`src/rtl/z_buffer_mem.sv`:
```
// Depth-buffer memory responder for the rasteriser depth-test unit.
// Serves single-word reads and writes with programmable latency, plus a
// local sweep that clears every entry to all-ones.
//
// state   | meaning
// --------+-----------------------------------------------------------
// IDLE    | waiting; clear has priority, then write, then read
// RD_WAIT | read accepted, counting down the remaining read latency
// RD_RESP | read data valid, held until the initiator takes it
// WR_WAIT | write accepted, counting down the remaining write latency
// WR_ACK  | one-cycle write acknowledge; memory commits this cycle
// CLEAR   | writing all-ones to one entry per cycle, 0..DEPTH-1
module z_buffer_mem #(
    parameter int                   Z_SIZE        = 8,
    parameter int                   X_RES         = 4,
    parameter int                   Y_RES         = 4,
    parameter int                   ADDR_SIZE     = 32,
    parameter logic [ADDR_SIZE-1:0] BASE_ADDR     = '0,
    parameter int                   READ_LATENCY  = 1,
    parameter int                   WRITE_LATENCY = 1
) (
    input  logic                 clk_i,
    input  logic                 rst_i,
    input  logic                 buf_r_w,
    input  logic [ADDR_SIZE-1:0] buf_addr,
    input  logic [Z_SIZE-1:0]    buf_data_w,
    output logic [Z_SIZE-1:0]    buf_data_r,
    input  logic                 data_r_ready,
    output logic                 data_r_valid,
    input  logic                 data_w_valid,
    output logic                 data_w_ready,
    input  logic                 clear_i,
    output logic                 busy_o,
    output logic                 err_o
);

    localparam int DEPTH = X_RES * Y_RES;
    localparam int IDX_W = (DEPTH > 1) ? $clog2(DEPTH) : 1;
    localparam int CNT_W = 16;
    // Wait states last LATENCY-1 cycles, so the down-counter starts at LATENCY-2.
    localparam logic [CNT_W-1:0] RD_LOAD = (READ_LATENCY > 1) ? CNT_W'(READ_LATENCY - 2) : '0;
    localparam logic [CNT_W-1:0] WR_LOAD = (WRITE_LATENCY > 1) ? CNT_W'(WRITE_LATENCY - 2) : '0;
    localparam logic [ADDR_SIZE-1:0] DEPTH_A = ADDR_SIZE'(DEPTH);
    localparam logic [IDX_W-1:0] LAST_IDX = IDX_W'(DEPTH - 1);

    typedef enum logic [2:0] {
        IDLE    = 3'd0,
        RD_WAIT = 3'd1,
        RD_RESP = 3'd2,
        WR_WAIT = 3'd3,
        WR_ACK  = 3'd4,
        CLEAR   = 3'd5
    } state_t;

    state_t state, state_nxt;

    logic [Z_SIZE-1:0]  mem [DEPTH];
    logic [CNT_W-1:0]   lat_cnt;
    logic [IDX_W-1:0]   lat_idx;
    logic [IDX_W-1:0]   clr_idx;
    logic               lat_ok;
    logic [Z_SIZE-1:0]  lat_data;
    logic [Z_SIZE-1:0]  rd_data;
    logic               clear_pending;
    logic               err;

    // The extra top bit is the borrow: set when the address lies below BASE_ADDR.
    logic [ADDR_SIZE:0] req_diff;
    logic               req_ok;
    logic               clear_req;
    logic               accept_wr;
    logic               accept_rd;
    logic               load_rd;
    logic [IDX_W-1:0]   rd_idx;
    logic               rd_ok;

    assign req_diff  = {1'b0, buf_addr} - {1'b0, BASE_ADDR};
    assign req_ok    = !req_diff[ADDR_SIZE] && (req_diff[ADDR_SIZE-1:0] < DEPTH_A);
    assign clear_req = clear_pending || clear_i;
    assign accept_wr = (state == IDLE) && !clear_req && data_w_valid && !buf_r_w;
    assign accept_rd = (state == IDLE) && !clear_req && data_r_ready && buf_r_w;
    // Read data is fetched on the way into RD_RESP; with single-cycle latency
    // that happens straight from IDLE, before the address has been latched.
    assign load_rd   = (accept_rd && (READ_LATENCY == 1)) || ((state == RD_WAIT) && (lat_cnt == '0));
    assign rd_idx    = (state == IDLE) ? req_diff[IDX_W-1:0] : lat_idx;
    assign rd_ok     = (state == IDLE) ? req_ok : lat_ok;

    // State register.
    always_ff @(posedge clk_i) begin
        if (rst_i) state <= IDLE;
        else       state <= state_nxt;
    end

    // Next-state logic.
    always_comb begin
        state_nxt = state;
        case (state)
            IDLE: begin
                if (clear_req)                      state_nxt = CLEAR;
                else if (data_w_valid && !buf_r_w)  state_nxt = (WRITE_LATENCY == 1) ? WR_ACK : WR_WAIT;
                else if (data_r_ready && buf_r_w)   state_nxt = (READ_LATENCY == 1) ? RD_RESP : RD_WAIT;
            end
            RD_WAIT: if (lat_cnt == '0) state_nxt = RD_RESP;
            RD_RESP: if (data_r_ready)  state_nxt = IDLE;
            WR_WAIT: if (lat_cnt == '0) state_nxt = WR_ACK;
            WR_ACK:                     state_nxt = IDLE;
            CLEAR:   if (clr_idx == LAST_IDX) state_nxt = IDLE;
            default:                    state_nxt = IDLE;
        endcase
    end

    // Outputs decoded from the current state.
    always_comb begin
        data_r_valid = (state == RD_RESP);
        data_w_ready = (state == WR_ACK);
        busy_o       = (state != IDLE);
        buf_data_r   = rd_data;
        err_o        = err;
    end

    // Request latches, latency timer, clear bookkeeping and sticky error.
    always_ff @(posedge clk_i) begin
        if (rst_i) begin
            lat_cnt       <= '0;
            lat_idx       <= '0;
            lat_ok        <= 1'b0;
            lat_data      <= '0;
            rd_data       <= '0;
            clr_idx       <= '0;
            clear_pending <= 1'b0;
            err           <= 1'b0;
        end else begin
            if (accept_wr || accept_rd) begin
                lat_idx <= req_diff[IDX_W-1:0];
                lat_ok  <= req_ok;
                lat_cnt <= accept_wr ? WR_LOAD : RD_LOAD;
                if (!req_ok) err <= 1'b1;
            end else if (((state == RD_WAIT) || (state == WR_WAIT)) && (lat_cnt != '0)) begin
                lat_cnt <= lat_cnt - 1'b1;
            end
            if (accept_wr) lat_data <= buf_data_w;
            if (load_rd)   rd_data  <= rd_ok ? mem[rd_idx] : '1;
            if (state == CLEAR)
                clr_idx <= (clr_idx == LAST_IDX) ? '0 : clr_idx + 1'b1;
            else
                clr_idx <= '0;
            if ((state == IDLE) && clear_req)
                clear_pending <= 1'b0;
            else if (clear_i && (state != IDLE) && (state != CLEAR))
                clear_pending <= 1'b1;
        end
    end

    // Storage: write commit at the end of WR_ACK, or one clear entry per cycle.
    always_ff @(posedge clk_i) begin
        if (!rst_i) begin
            if ((state == WR_ACK) && lat_ok) mem[lat_idx] <= lat_data;
            else if (state == CLEAR)         mem[clr_idx] <= '1;
        end
    end

endmodule

```
`config.mk`:
```
export PLATFORM = asap7
export DESIGN_NAME = z_buffer_mem
export DESIGN_NICKNAME = d
export VERILOG_FILES = /design/src/rtl/z_buffer_mem.sv
export SDC_FILE = /design/constraint.sdc
export NUM_CORES = 1
export LEC_CHECK = 0
export BUFFER_PORTS_ARGS = -buffer_cell BUFx2_ASAP7_75t_R
export CORE_UTILIZATION = 57
export CORNER = TC
export CTS_BUF_LIST = BUFx4_ASAP7_75t_R
export CTS_CLUSTER_DIAMETER = 8
export DETAILED_ROUTE_END_ITERATION = 8
export PLACE_DENSITY = 0.74
export SLEW_MARGIN = 20
export SYNTH_ARGS = -nofsm -noshare
export SYNTH_HDL_FRONTEND = slang
export SYNTH_SLANG_ARGS = --single-unit
```
`constraint.sdc`:
```
# times in ps, capacitances in fF
create_clock -name clk_i -period 890 [get_ports clk_i]
set_clock_uncertainty 20 [all_clocks]
set_input_delay 89 -clock clk_i [delete_from_list [all_inputs] [get_ports clk_i]]
set_output_delay 89 -clock clk_i [all_outputs]
set_load 2 [all_outputs]
```
Word level (Yosys, flattened, before mapping):

Memory sizes are Yosys's and may differ from the RTL's.
Index checks and enable logic that the tools add are counted.

* bits in registers: 46
* RAM bits: 128
* input port bits: 46
* output and inout port bits: 12
* logic and storage cells: 77
* memories: 1

* add/subtract/negate cells: 2
* magnitude comparators: 1
* equal/unequal tests: 12
* multiplexer cells: 21
* bitwise gates (word level): 2
* reduce and logical (&&, ||, !) cells: 29

Memory list
* mem: depth 16, bits a word 8, read ports 1, clocked after memory_dff 0, wr ports 1, line 57 `logic [Z_SIZE-1:0] mem [DEPTH];`

Operators by type and width (number)
* $lt A32 B5 Y1 const B: 1
* $mux W3: 7
* $logic_not A16 Y1: 1
* $mux W8: 2
* $reduce_bool A16 Y1: 1
* $sub A16 B1 Y16 const B: 1
* $pmux W3 S5: 1
* $logic_and A1 B1 Y1: 13
* $mux W1: 9
* $mux W4: 2
* $reduce_or A8 Y1: 1
* $eq A3 B2 Y1 const B: 2
* $eq A3 B3 Y1 const B: 2
* $ne A2 B2 Y1 const B: 3
* $reduce_and A5 Y1: 1
* $add A4 B1 Y4 const B: 1
* $eq A4 B4 Y1 const B: 1
* $logic_or A1 B1 Y1: 4
* $ne A4 B2 Y1 const B: 1
* $reduce_or A2 Y1: 2
* $eq A3 B1 Y1 const B: 1
* $logic_not A3 Y1: 1
* $ne A3 B3 Y1 const B: 1
* $reduce_bool A3 Y1: 1
* 5 further kinds: 7

Depth between registers and ports, before layout:

Gate-level depths: netlist of the first run.

* depth after elaboration: 7
* gate-level depth with buffers: 11
* depth with buffers taken out: 7

Least setup slack after synthesis of the first run:

OpenSTA, ideal clock, no wires.

* path kind: input-to-reg
* start point: in rst_i
* end point: mem mem[9][6]
* setup time: 18.9 ps
* arrival: 336.7 ps
* required time: 851.1 ps
* path slack: 514.4 ps
* stages: 10
* buffers on the path: 4
* path through: BUFx3 > INVx2 > AND4x1 > BUFx2 > OR3x1 > AO221x1 > BUFx3 > BUFx3 > NAND2x1 > OA21x2

* longest elaborated chain between the ends: 4
* elaborated cells between the ends (all ways): 8
* classes of those cells: mux (7); reduce/logical (1)

Ends and longest elaborated chain
* start: declaration: line 23 `input logic rst_i,`
* $mux W1: line 156 `if (!rst_i) begin`
* $mux W1 (implied by the code): line 158 `else if (state == CLEAR) mem[clr_idx] <= '1;`
* $reduce_or A8 Y1 (no source line)
* $mux W8 (no source line) (tied with other cells)
* end: declaration: line 57

Parallel ways exist; a longest one is shown, timed or not.

Worst setup path after layout of the first run:

* start point: reg state[2]
* end point: reg rd_data[7] (netlist: buf_data_r[7])

* longest elaborated chain between the ends: 5
* elaborated cells between the ends (all ways): 11
* classes of those cells: eq/ne (1); mux (3); reduce/logical (6); memory (1)

Ends and longest elaborated chain
* start: declaration: line 55 `state_t state, state_nxt;`
* start signal: assignment: line 91 `else state <= state_nxt;`
* parallel branches: the longest is 5 deep, another holds $mem_v2 Z16 W8
* end signal: assignment: line 142 `if (load_rd) rd_data <= rd_ok ? mem[rd_idx] : '1;`
* end: declaration: line 63 `logic [Z_SIZE-1:0] rd_data;`

Several ways; the timed one is not identified.
A chain may end at the register's enable or synchronous reset.

==> metrics.md, run 1 <==
| Metric | Value |
|---|---|
| M3 WL | between 1 and 1.5 mm |
| Fin. Hold Viols | 0 |
| Gates resized, CTS repair | 0 |
| Number of port buffers | 57 |
| Fillers | approximately 1300 |
| Core Footprint | ~240 sq um |
| Syn Std Cell Area | ~140 sq um |
| Vias | between 9000 and 10000 |
| Grt ovf | 0 |
| Nets | between 1000 and 1500 |
| Die Span Y | 17.70 um |
| Post-CTS Hold Fix Bufs | 0 |
| Vias/cell | roughly 8.3 |
| Number of global-route vias before repair | 8600 |
| CTS tree | built |
| PwrDens | about 7000 nW/um^2 |
| Mapped Nets | between 1000 and 1500 |
| Top cell type's share of synthesized area | ~36% |
| Final Cycle Share | 54.51% |
| Routed Antenna Nets | 0 |
| Ratio of cells with drive above 1 in the final layout | 34.39% |
| Hold Path Class | in -> reg |
| Crit Path Class | reg -> reg |
| RSZ-0062 raised after global routing | false |
| Max Root-Sink Buffers | 2 |
| Die ar. | 313.1 sq um |
| Rel. slew slack | between 40% and 50% |
| Number of top-level pins | between 50 and 60 |
| CTS root buf | BUFx4 |
| Final Wtd Congestion | 0.5995 |
| Max Fclk | ~2000 MHz |
| Clk sinks | 174 |
| DR WL/cell | 2.508 um |
| Status | completed |
| Num CTS Buffers | 17 |
| Area Growth Syn to Fin | 2.544% |
| Fin crit period | 485.1 ps |
| Arrival time at the worst endpoint | between 500 and 600 ps |
| Yosys top cell by area | DFFHQNx1 |
| Total of warnings raised by yosys | 1 |
| Row count | between 50 and 60 |
| CTS clk-pin slew, worst paths | between 30 and 40 ps |
| Largest net degree at the start of global routing | 65 |
| Mapped Cells | roughly 1100 |
| Ant diodes | 0 |
| Multi-input combinational cell area | between 70 and 80 sq um |
| H-tree depth | 4 |
| Initial core utilization | between 50% and 60% |
| All-Layer GR Usage | about 11% |
| Clock latency on the worst-skew pair | around 81 ps |
| Core Util, Final | around 60% |
| Setup TNS Final | 0 ps |
| Max-cap violation count | 0 |
| Worst slew pin tran | approximately 180 ps |
| M2 wire length | roughly 1.3 mm |
| Aggregate routed wire length | 2.984 mm |
| DRC | 0 |
| Pre-antenna DRT Iters | 4 |
| Synth Register Bits | 174 |
| Post-CTS Setup Bufs | 0 |
| HPWL Detailed | around 2.0 mm |
| Top sig layer | M7 |
| First-pass GRT wire length | 4.558 mm |
| Initial drt markers | 385 |
| Setup crit end kind | flop |
| Peak supply drop | between 2 and 3 mV |
| Critical-path maximum fanout | between 60 and 70 |
| Critical Path RT | about 940 ps |
| Register area | a little over 50 sq um |
| Final setup vio count | 0 |
| Syn Area/Cell | about 0.13 sq um |
| M4 wire len | approximately 250 um |
| Die W | between 15 and 20 um |
| Seq/Total Area, Yosys | 36.13% |
| Yosys cell types | 35 |
| Leakage | about 0.14 uW |
| Startpoint Class | flop |
| Synth area leaders | DFFHQNx1, OA21x2, NAND2x1, AND3x1, OA211x2 |
| Slew Limit Fails | 0 |
[cell type report]
cell class	instances	share of cell area, %
repair buffers	61	3.128
multi-input cells	757	54.72
inverters	52	1.671
well taps	114	2.308
clock inverters	14	1.650
flip-flops and latches	174	35.24
clock buffers	18	1.276
[critical path: stages, from the launching register on]
cell,delay [ps]
DFFHQNx1,90
AND3x1,54
INVx6,33
NOR2x1,68
AOI211x1,78
AOI22x1,44
AND4x1,39
OA31x2,28
[metrics by stage]
stage | total power [uW] | worst slack (ps) | cell area (sq um) | hold slack [ps] | std cells
after floorplan | 837.9 | 514.4 | 140.4 | 32.13 | 1071
after global placement | 853.1 | 355.8 | 139.8 | 33.94 | 1158
after detailed placement | 855.8 | 356.2 | 139.8 | 34.33 | 1158
after CTS | 989.5 | 414.7 | 144.0 | 13.53 | 1190
after global routing | 1022 | 396.5 | 144.0 | 9.554 | 1190
final | 994.5 | 404.9 | 144.0 | 15.46 | 1190
[path summary, 6_finish.rpt]
kind                                       startpoint                    endpoint  slack (ps)  depth (start not counted)
worst max-delay path            state[2]$_SDFFE_PP0P_  buf_data_r[7]$_SDFFE_PP0P_         405                          7
worst min-delay path                    buf_data_w[3]    lat_data[3]$_SDFFE_PP0P_          15                          2
worst max register to register  state[2]$_SDFFE_PP0P_  buf_data_r[7]$_SDFFE_PP0P_         405                          7
worst min register to register     err_o$_SDFFE_PP0P_          err_o$_SDFFE_PP0P_          33                          1
[synthesized netlist by cell type, drive strengths merged]
library cell and instances:
AOI22 9, AOI21 23, XNOR2 6, OR4 30, INV 52, OAI21 17
OR3 18, OA211 39, OA31 16, AO21 15, OA21 167, AND5 2
DFFHQN 174, BUF 88, AO221 20, NOR2 20, AND4 14, AND3 114
NAND2 186, OR2 11, NAND3 3, AOI211 10, OR5 6, AO211 9
XOR2 1, AND2 21
[metal layers]
| layer | global-route usage [%] | vias to the layer above |
|---|---|---|
| M1 | - | 3763 |
| M2 | 28.83 | 5454 |
| M3 | 21.39 | 588 |
| M4 | 1.932 | 65 |
| M5 | 2.734 | 2 |
| M6 | 0 | 2 |
| M7 | 0.3209 | - |
[placed cells by master (no fill, tap or decap), types with 21 or more instances in the layout]
master / synthesis / final
AOI21x1: 23 / 23
AND3x1: 114 / 114
OR4x1: 30 / 30
BUFx2: 52 / 57
AND2x2: 21 / 21
DFFHQNx1: 174 / 173
OA21x2: 167 / 167
NAND2x1: 183 / 183
INVx1: 49 / 49
OA211x2: 39 / 39
[cell families (layout without fill, tap and decap cells)]
family,Yosys count,after routing,synth area share (%)
compound gates,325,325,27.88
xor+xnor,7,7,0.7994
buf+inv,140,145,7.755
flops,174,174,36.13
simple gates,425,425,27.44
[state kept, by name, summed over array words and instances, names as in the netlist]
register / flops
lat_data: 8
buf_data_r: 8
err_o: 1
lat_idx: 4
state: 3
clear_pending: 1
clr_idx: 4
lat_cnt: 16
lat_ok: 1
mem: 128
[report_power, final]
group          leakage, uW  total (uW)  switching [uW]  internal [uW]
registers           0.0376         365            46.3            319
logic               0.0950         486             276            210
clock network      0.00411         143            95.8           47.1
total                0.137         994             418            576
Note: power is estimated with default switching activity, not from simulation.
==> run 2, diff against run 1 <==
--- a/config.mk
+++ b/config.mk
@@ -11,7 +11,7 @@
 export CTS_BUF_LIST = BUFx4_ASAP7_75t_R
 export CTS_CLUSTER_DIAMETER = 8
 export DETAILED_ROUTE_END_ITERATION = 8
-export PLACE_DENSITY = 0.74
+export PLACE_DENSITY = 0.77
 export SLEW_MARGIN = 20
 export SYNTH_ARGS = -nofsm -noshare
 export SYNTH_HDL_FRONTEND = slang
==> constraint.sdc (replaced) <==
# times in ps, capacitances in fF
create_clock -name clk_i -period 410 [get_ports clk_i]
set_clock_uncertainty 20 [all_clocks]
set_input_delay 41 -clock clk_i [delete_from_list [all_inputs] [get_ports clk_i]]
set_output_delay 41 -clock clk_i [all_outputs]
set_load 2 [all_outputs]
==> run 2 against run 1 <==
  * Power grew 120%
  * Register-to-register slack lost 380 ps
  * Via count grew 1.8%
  * Hold slack lost 8.3 ps
  * Clock power grew 110%
  * Global-route usage grew 0.075 points
  * Maximum frequency grew 26%
  * Critical path depth grew 1
  * Critical endpoint is now buf_data_r[5]$_SDFFE_PP0P_
  * Largest cell class unchanged
  * Highest routed layer is now M5
==> metrics.md, run 2 (same netlist as run 1, synthesis figures left out) <==
| Metric | Value |
|---|---|
| Max Root-Sink Buffers | 2 |
| Biggest register | mem |
| Crit Path Class | reg -> reg |
| DRC | 0 |
| Final Wtd Congestion | about 0.57 |
| Number of global-route vias before repair | 8830 |
| RSZ-0062 raised after global routing | false |
| Critical Path RT | approximately 470 ps |
| First-pass GRT wire length | roughly 4.6 mm |
| Largest net degree at the start of global routing | 53 |
| Routed Antenna Nets | 0 |
| Vias/cell | 8.037 |
| Area Growth Syn to Fin | 5.803% |
| Post-CTS Setup Bufs | 0 |
| Leakage | approximately 0.14 uW |
| CTS root buf | BUFx4 |
| Placed Cells | about 1200 |
| Hold Path Class | in -> reg |
| Worst slew pin tran | 152.0 ps |
| H-tree depth | 4 |
| Setup TNS Final | 0 ps |
| Setup crit end kind | flop |
| All-Layer GR Usage | between 10% and 20% |
| Critical-path maximum fanout | 28 |
| Num CTS Buffers | 17 |
| Startpoint Class | flop |
| Status | completed |
| Max-cap violation count | 0 |
| Regs by FF count | mem x128, lat_cnt x16 |
| HPWL Detailed | about 2 mm |
| Slew Limit Fails | 0 |
| Peak supply drop | 5.570 mV |
| Die W | 17.70 um |
| Die Span Y | between 15 and 20 um |
| Row count | 57 |
| Die ar. | approximately 310 sq um |
| Ratio of cells with drive above 1 in the final layout | a little under two fifths |
| Aggregate routed wire length | about 3 mm |
| Fin crit period | roughly 390 ps |
| Max Fclk | ~2600 MHz |
| Grt ovf | 0 |
| Layout Cells excl Fill | approximately 1300 |
| Ant diodes | 0 |
| DR WL/cell | approximately 2.4 um |
| PwrDens | approximately 15000 nW/um^2 |
| Core Footprint | roughly 240 sq um |
| Final Cycle Share | 93.92% |
| CTS clk-pin slew, worst paths | roughly 32 ps |
| Clock latency on the worst-skew pair | 81 ps |
| Vias | 10054 |
| Number of top-level pins | 58 |
| Fin. Hold Viols | 0 |
| Nets | approximately 1200 |
| Most frequent cells in the layout | NAND2x1, DFFHQNx1, OA21x2 |
| CTS tree | built |
| Arrival time at the worst endpoint | 440 ps |
| Clk sinks | roughly 170 |
| Max FFs per register | 128 |
| Final setup vio count | 0 |
| Initial core utilization | approximately three fifths |
| FF-to-FF setup slack | 25 ps |
| Rel. slew slack | a little over half |
| Most common cell after layout, fill and taps aside | NAND2x1 |
| Number of port buffers | 57 |
| Pre-antenna DRT Iters | 4 |
| Initial drt markers | 251 |
## run 2: changes by cell type in the layout (fill, tap and decap cells not counted), moves of 2 or more
cell / before / now
BUFx6f: 0 / 5
CKINVDCx5p33: 3 / 1
BUFx2: 57 / 92
INVx8: 2 / 0
BUFx3: 4 / 25
## run 2: critical path, cell delays in order (launching register included)
cell and delay [ps]:
DFFHQNx1 60, AND3x1 45, INVx6 28, OR2x2 35, BUFx3 34, AOI22x1 70
AOI22x1 28, AND4x1 25, OA31x2 24
## run 2: routing by layer
| metal | routed length (um) | vias up | global-route usage [%] |
|---|---|---|---|
| M7 | 0 | - | 0 |
| M6 | 0 | 0 | 0 |
| M3 | 1470 | 638 | 22.71 |
| M1 | - | 3885 | - |
| M5 | 72 | 0 | 2.378 |
| M2 | 1164 | 5460 | 27.81 |
| M4 | 304 | 71 | 2.313 |
## run 2: final timing paths
path,endpoint,depth (start not counted),from
worst max-delay path,buf_data_r[5]$_SDFFE_PP0P_,8,state[1]$_SDFFE_PP0P_
worst min-delay path,state[2]$_SDFFE_PP0P_,4,buf_r_w
worst min register to register,err_o$_SDFFE_PP0P_,1,err_o$_SDFFE_PP0P_
worst max register to register,buf_data_r[5]$_SDFFE_PP0P_,8,state[1]$_SDFFE_PP0P_
## run 2: cell type report
cell class	instances	area, sq um
Clock buffer	18	1.837
Inverter	52	2.406
Clock inverter	14	1.779
Timing Repair Buffer	122	9.623
Sequential cell	174	50.75
Fill cell	1241	92.42
Tap cell	114	3.324
Multi-Input combinational cell	757	78.86
## run 2: repair_timing
| item | CTS | global route |
|---|---|---|
| hold buffers | 31 | 4 |
| endpoints found under the setup margin | 0 | 1 |
| endpoints found under the hold margin | 16 | 4 |
| gates resized for setup | 0 | 1 |
## run 2: power breakdown
group,internal (uW),total [uW],switching (uW)
clock,98.3,297,199
combinational,492,1110,617
sequential,693,787,94.1
total,1280,2190,909
## run 2: per-stage QoR
stage	util (%)	hold WS, ps	cell area [sq um]	setup slack (ps)	total power [uW]
2_1_floorplan	-	32.13	140.4	64.19	1819
3_3_place_gp	59.07	34.27	142.4	38.79	1887
3_5_place_dp	59.07	35.67	142.4	33.99	1895
4_1_cts	61.51	0.3270	148.2	25.07	2179
5_1_grt	61.65	4.985	148.6	15.94	2252
6_report	61.65	7.183	148.6	24.94	2192
